--- src/rtl/freq_divider_pkg.sv ---
// Shared clocking constants for the divider slice.
package freq_divider_pkg;
  localparam int DEFAULT_DIV_STAGES = 4;
endpackage

--- src/rtl/freq_divider_div_stage.sv ---
// One divider bit: toggle flop that flips when every lower bit is zero (borrow in).
// Latency: q updates on the clk edge; borrow_out is combinational. Backpressure: none.
module div_stage (
  input  logic clk,
  input  logic rst,
  input  logic borrow_in,
  output logic q,
  output logic borrow_out
);

  always_ff @(posedge clk) begin
    if (!rst) begin
      q <= 1'b0;
    end else if (borrow_in) begin
      q <= ~q;
    end
  end

  assign borrow_out = borrow_in & ~q;

endmodule

--- src/rtl/freq_divider.sv ---
// Power-of-two divider: N-bit synchronous down-counter, clkout = count MSB (f_clk / 2^N, 50% duty).
// Latency: clkout is taken straight from the register, no extra stage. Backpressure: none.
module freq_divider
  import freq_divider_pkg::*;
#(
  parameter int N = DEFAULT_DIV_STAGES
) (
  input  logic clk,
  input  logic rst,
  output logic clkout
);

  if (N < 1 || N > 31) begin : g_bad_n
    $error("freq_divider: N=%0d outside legal range 1..31", N);
  end

  logic [N-1:0] count;
  logic [N:0]   borrow;
  logic         unused_borrow;

  assign borrow[0] = 1'b1;

  // Stage k toggles only when stages 0..k-1 are all zero: a synchronous borrow chain.
  for (genvar k = 0; k < N; k++) begin : g_stage
    div_stage u_stage (
      .clk       (clk),
      .rst       (rst),
      .borrow_in (borrow[k]),
      .q         (count[k]),
      .borrow_out(borrow[k+1])
    );
  end

  assign unused_borrow = borrow[N];
  assign clkout        = count[N-1];

endmodule

--- config.mk ---
export PLATFORM = ihp-sg13g2
export DESIGN_NAME = freq_divider
export DESIGN_NICKNAME = d
export VERILOG_FILES = /design/src/rtl/freq_divider_pkg.sv /design/src/rtl/freq_divider_div_stage.sv /design/src/rtl/freq_divider.sv
export SDC_FILE = /design/constraint.sdc
export NUM_CORES = 1
export LEC_CHECK = 0
export BUFFER_PORTS_ARGS = -buffer_cell sg13g2_buf_2
export CORE_AREA = 20 20 83 86
export DETAILED_ROUTE_END_ITERATION = 6
export DIE_AREA = 0 0 103 106
export PLACE_DENSITY = 0.3
export REMOVE_ABC_BUFFERS = 1
export SETUP_SLACK_MARGIN = 0.5
export SLEW_MARGIN = 5
export SYNTH_ARGS = -nofsm -noshare
export SYNTH_HDL_FRONTEND = slang
export SYNTH_SLANG_ARGS = --single-unit
export TNS_END_PERCENT = 10
--- constraint.sdc ---
create_clock -name clk -period 0.8 [get_ports clk]
set_input_delay 0.24 -clock clk [delete_from_list [all_inputs] [get_ports clk]]
set_output_delay 0.24 -clock clk [all_outputs]
set_load 0.01 [all_outputs]
==> results of run 1 <==
-- per-layer routing --
metal / vias to the layer above / wire (µm) / track usage (%)
Metal1: 65 / - / -
Metal2: 50 / 218 / 1.89
Metal3: 0 / 230 / 1.38
Metal4: 0 / 0 / 0
Metal5: - / 0 / 0
-- synthesized netlist by cell type --
| cell type | instances | share of area, % |
|---|---|---|
| nor2b_1 | 1 | 3.0 |
| or3_1 | 1 | 4.2 |
| inv_1 | 1 | 1.8 |
| a21oi_1 | 1 | 3.0 |
| nor2_1 | 2 | 4.8 |
| and2_1 | 1 | 3.0 |
| xor2_1 | 1 | 4.8 |
| dfrbpq_1 | 4 | 64 |
| tiehi | 1 | 2.4 |
| mux2_1 | 1 | 6.0 |
| o21ai_1 | 1 | 3.0 |
-- final timing paths --
check / startpoint / end / slack, ns
hold reg to reg: g_stage[0].u_stage.q$_SDFF_PN0_ / g_stage[0].u_stage.q$_SDFF_PN0_ / 0.30
hold / removal: rst / g_stage[1].u_stage.q$_SDFFE_PN0N_ / 0.30
setup reg to reg: g_stage[1].u_stage.q$_SDFFE_PN0N_ / g_stage[3].u_stage.q$_SDFFE_PN0P_ / 0.18
setup / recovery: g_stage[3].u_stage.q$_SDFFE_PN0P_ / clkout / 0.16
-- logic make-up after synthesis --
family	synth area share (%)
compound gates	5.95
xor+xnor	4.76
buf+inv	1.79
flops	64.3
mux	5.95
other cells	2.38
simple gates	14.9
-- stage by stage --
stage          util (%)  instances
6_report           10.5         24
5_1_grt            10.5         24
4_1_cts            10.5         24
3_5_place_dp       9.13         20
3_3_place_gp       9.13         20
2_1_floorplan         -         18
-- timing repair --
action	4_1_cts	5_1_grt
setup buffers	1	0
endpoints found under the setup margin	5	5
pin swaps	0	0
gates resized for setup	2	0
-- area by class of cell --
cell class / instances / area [µm²]
fillers: 292 / 3380
flip-flops and latches: 4 / 198
multi-input cells: 9 / 96.2
repair buffers: 3 / 39.9
tie cells: 4 / 29.0
clock buffers: 3 / 27.2
inverters: 1 / 5.44
-- power by group through the flow --
stage          registers, mW  clock network, mW  logic (mW)
3_3_place_gp           0.313                  0      0.0403
6_report               0.313              0.128      0.0571
4_1_cts                0.313              0.132      0.0579
5_1_grt                0.315              0.150      0.0628
2_1_floorplan          0.313                  0      0.0269
3_5_place_dp           0.314                  0      0.0409
==> results_dict.tcl, run 1 <==
set metrics [dict create \
    path_cells "buf_8" \
    critPathKind "flop to primary output" \
    setup_viol 0 \
    die_h_um 106 \
    whs_ns 0.295 \
    start_util_pct 8.08 \
    power.density_mw_per_mm2 1260 \
    tap_cells 0 \
    cp.required_ns 0.56 \
    ir_drop_uv 647 \
    p_switching_uw 85.0 \
    leakage_nw 211 \
    reg_top3 "g_stage.u_stage.q: 4 flops" \
    maxSlewViolCount 0 \
    fin_crit_sh_pct 80.5 \
    gp_congestion 0.455 \
    cts_buffers 3 \
    synth.distinct_cells 11 \
    design.die.area_mm2 0.0109 \
    yosysSeqAreaShare_pct 64.3 \
    fin_nets 28 \
    hold_buffers 0 \
    drt_iter0_markers 8 \
    p_sw_share_pct 17.1 \
    syn-cell-area_um2 305 \
    arrival_ns 0.40 \
    cp-end-kind "primary output" \
    grt_overflow 0 \
    io_buffers 2 \
    first_global_vias 140 \
    crit_slowest_cell "dfrbpq_2" \
    drtAntennaViolNets 0 \
    clkLatencyLatePin_ns 0.14 \
    syn_inst 15 \
    grt_max_degree 5 \
    via_per_inst 4.79 \
    layout_min_cycle_time_ns 0.644 \
    top_register "g_stage.u_stage.q" \
    hold_viol 0 \
    cp_max_fo 2 \
    cp_num_buf_inv 1 \
    drtPass1Iterations 2 \
    status "finished clean" \
    skew_ns 0.00630 \
    drive_above_1_share_pct 25.0 \
    vias 115 \
    internal_power_uw 413 \
    antenna_found_initial 0 \
    setup_slack_ns 0.156 \
    die-width_um 103 \
    drv_fanout 0 \
    crit_cells 1 \
    seqPwrFrac_pct 62.9 \
    design_area_um2 396 \
    comb_power_share_pct 11.5 \
    rsz0062_at_grt "true" \
    drc 0 \
    syn_avg_cell_area_um2 20.3 \
    cts_max_path_buffers 2 \
    area_delta_synth_final_pct 29.8 \
    pre_cts_ws_ns 0.184 \
    clk_pin_slew_worst_paths_ns 0.04 \
    critical_path.max_stage_delay_ns 0.19 \
    clockPowerShare_pct 25.7 \
    start_kind "flop" \
    synth-seq-cells 4 \
    total_power_uw 498 \
    antenna-diode-count 0 \
    io_pins 3 \
    tightest_slew_ns 0.0825 \
    ys_warn_count 1 \
    cts_root_buf "buf_2" \
    slew-limit-headroom_pct 96.7 \
    largest_reg_flops 4 \
    wire_per_inst_um 18.7 \
    layout_common_cells "buf_2 (4), tiehi (4), dfrbpq_1 (3)" \
    max_freq_ghz 1.55 \
    min_delay_path_depth 3 \
    hold_path_class "primary input to flop" \
    num_rows 16 \
    h-tree-depth 1 \
    rr_worst_depth 2 \
    placeableCoreArea_mm2 0.00377 \
    place_area_um2 345 \
    grtUsageTotal_pct 0.800 \
    clock-sinks 4 \
    cap_violations 0 \
    tritoncts "done" \
    path_delay_family "flip-flops" \
    tns_ns 0 \
    wl_um 448 \
    grt_pass1_wl_um 806 \
]
No activity file was read; power rests on OpenSTA's default activity.
==> run 2, diff against run 1 <==
ABC_AREA = 1   (was unset)
==> results_dict.tcl, run 2 <==
set metrics [dict create \
    synth_area_leaders "dfrbpq_1 (60%), nand2b_2 (4.4%), nor2_1 (4.4%)" \
    skew_ns 0.000267 \
    ys_warn_count 1 \
    wl_um 414 \
    synth.most_common_cell "dfrbpq_1" \
    routed-wl-metal4_um 0 \
    tap_cells 0 \
    rr_worst_depth 4 \
    maxSlewViolCount 0 \
    h-tree-depth 1 \
    clock-sinks 4 \
    largest_reg_flops 4 \
    hold_path_class "primary input to flop" \
    gp_congestion 0.462 \
    arrival_ns 0.39 \
    start_kind "flop" \
    tritoncts "done" \
    wl_metal2_um 264 \
    syn_inst 18 \
    critPathKind "flop to primary output" \
    yosysSeqAreaShare_pct 60.0 \
    cp-end-kind "primary output" \
    synthTopCellsByCount "dfrbpq_1 (4), inv_1 (2), nor2_1 (2)" \
    clockPowerShare_pct 25.0 \
    clk_pin_slew_worst_paths_ns 0.03 \
    synth-seq-cells 4 \
    grt_pass1_wl_um 662 \
    first_global_vias 122 \
    die_h_um 106 \
    final_common_cell "buf_2" \
    vias 109 \
    power.density_mw_per_mm2 1210 \
    slew-limit-headroom_pct 96.5 \
    p_switching_uw 81.4 \
    ys.flop_type "dfrbpq_1" \
    critical_path.max_stage_delay_ns 0.18 \
    drt_iter0_markers 2 \
    ir_drop_uv 1980 \
    fill_cells 294 \
    num_rows 16 \
    via_per_inst 4.04 \
    min_delay_path_depth 3 \
    syn-cell-area_um2 327 \
    grt_overflow 0 \
    layout_common_cells "buf_2 (5), dfrbpq_1 (4), tiehi (4)" \
    tns_ns 0 \
    drv_fanout 0 \
    drive_above_1_share_pct 33.3 \
    drtPass1Iterations 2 \
    worst_hold_path.endpoint "g_stage[3].u_stage.q$_SDFFE_PN0P_" \
    synth.distinct_cells 13 \
    drc 0 \
    cp_max_fo 2 \
    crit_slowest_cell "dfrbpq_1" \
    grtUsageTotal_pct 0.684 \
    start_util_pct 8.65 \
    setup_slack_ns 0.165 \
    total_power_uw 484 \
    io_pins 3 \
    tightest_slew_ns 0.0878 \
    cts_root_buf "buf_2" \
    layout_min_cycle_time_ns 0.635 \
    p_sw_share_pct 16.8 \
    setup_viol 0 \
    cts_buffers 3 \
    antenna-diode-count 0 \
    route.metal3.wl_um 150 \
    syn_avg_cell_area_um2 18.1 \
    status "finished clean" \
    drtAntennaViolNets 0 \
    whs_ns 0.269 \
    top_register "g_stage.u_stage.q" \
    cts_max_path_buffers 2 \
    clkLatencyLatePin_ns 0.13 \
    wire_per_inst_um 15.3 \
    r2r-end "g_stage[3].u_stage.q$_SDFFE_PN0P_" \
    area_delta_synth_final_pct 22.8 \
    fin_nets 31 \
    seqPwrFrac_pct 63.6 \
    placeableCoreArea_mm2 0.00377 \
    cp.required_ns 0.56 \
    r2r-start "g_stage[0].u_stage.q$_SDFF_PN0_" \
    grt_max_degree 5 \
    synth_top_area_cell "dfrbpq_1" \
    max_freq_ghz 1.58 \
    crit_cells 1 \
    hold_buffers 0 \
    top_layer "Metal3" \
    io_buffers 2 \
    design.die.area_mm2 0.0109 \
    pre_cts_ws_ns 0.218 \
    leakage_nw 210 \
    ff2ff_setup_slack_ns 0.22 \
    reg_top3 "g_stage.u_stage.q: 4 flops" \
    fin_crit_sh_pct 79.4 \
    internal_power_uw 402 \
    comb_power_share_pct 11.4 \
    cp_num_buf_inv 1 \
    rsz0062_at_grt "true" \
    synth_top_area_share_pct 60.0 \
    cap_violations 0 \
    hold_start "rst" \
    antenna_found_initial 0 \
    path_delay_family "flip-flops" \
    hold_viol 0 \
    die-width_um 103 \
    path_cells "buf_2" \
    cts_resized 0 \
]
-- run 2: worst max-delay path by stage --
stage,startpoint,end,slack (ns)
floorplan,g_stage[1].u_stage.q$_SDFFE_PN0N_,g_stage[3].u_stage.q$_SDFFE_PN0P_,0.26
global placement,g_stage[1].u_stage.q$_SDFFE_PN0N_,g_stage[3].u_stage.q$_SDFFE_PN0P_,0.21
detailed placement,g_stage[0].u_stage.q$_SDFF_PN0_,g_stage[3].u_stage.q$_SDFFE_PN0P_,0.22
CTS,g_stage[3].u_stage.q$_SDFFE_PN0P_,clkout,0.15
global route,g_stage[3].u_stage.q$_SDFFE_PN0P_,clkout,0.14
finish,g_stage[3].u_stage.q$_SDFFE_PN0P_,clkout,0.17
-- run 2: routing by layer --
metal | vias up | track usage [%]
Metal1 | 72 | -
Metal2 | 37 | 1.89
Metal3 | 0 | 0.987
Metal4 | 0 | 0
Metal5 | - | 0
-- run 2: logic make-up after synthesis --
family	share of synthesized area, %
other cells	2.22
xor+xnor	4.44
compound gates	5.56
flops	60.0
buf+inv	3.33
simple gates	24.4
-- run 2: power groups by stage --
stage | logic [mW] | clock network [mW] | registers, mW
floorplan | 0.0384 | 0 | 0.311
finish | 0.0552 | 0.121 | 0.307
global placement | 0.0526 | 0 | 0.312
CTS | 0.0568 | 0.124 | 0.308
global route | 0.0624 | 0.134 | 0.310
detailed placement | 0.0528 | 0 | 0.311
-- run 2: timing repair --
| action | in CTS | in global routing |
|---|---|---|
| setup buffers | 1 | 0 |
| pin swaps | 0 | 0 |
| setup endpoints to repair | 5 | 5 |
-- run 2: final cells by class --
cell class / instances / area, µm² / area share (%)
Inverter: 2 / 10.9 / 2.71
Multi-Input combinational cell: 11 / 112 / 28.1
Timing Repair Buffer: 3 / 25.4 / 6.33
Tie cell: 4 / 29.0 / 7.24
Sequential cell: 4 / 196 / 48.9
Clock buffer: 3 / 27.2 / 6.79
-- run 2: through the flow --
step | std cells | util [%] | cell area, µm²
after floorplan | 21 | - | 348
final | 27 | 10.6 | 401
after detailed placement | 23 | 9.71 | 367
after global placement | 23 | 9.71 | 367
after global routing | 27 | 10.6 | 401
after CTS | 27 | 10.6 | 401
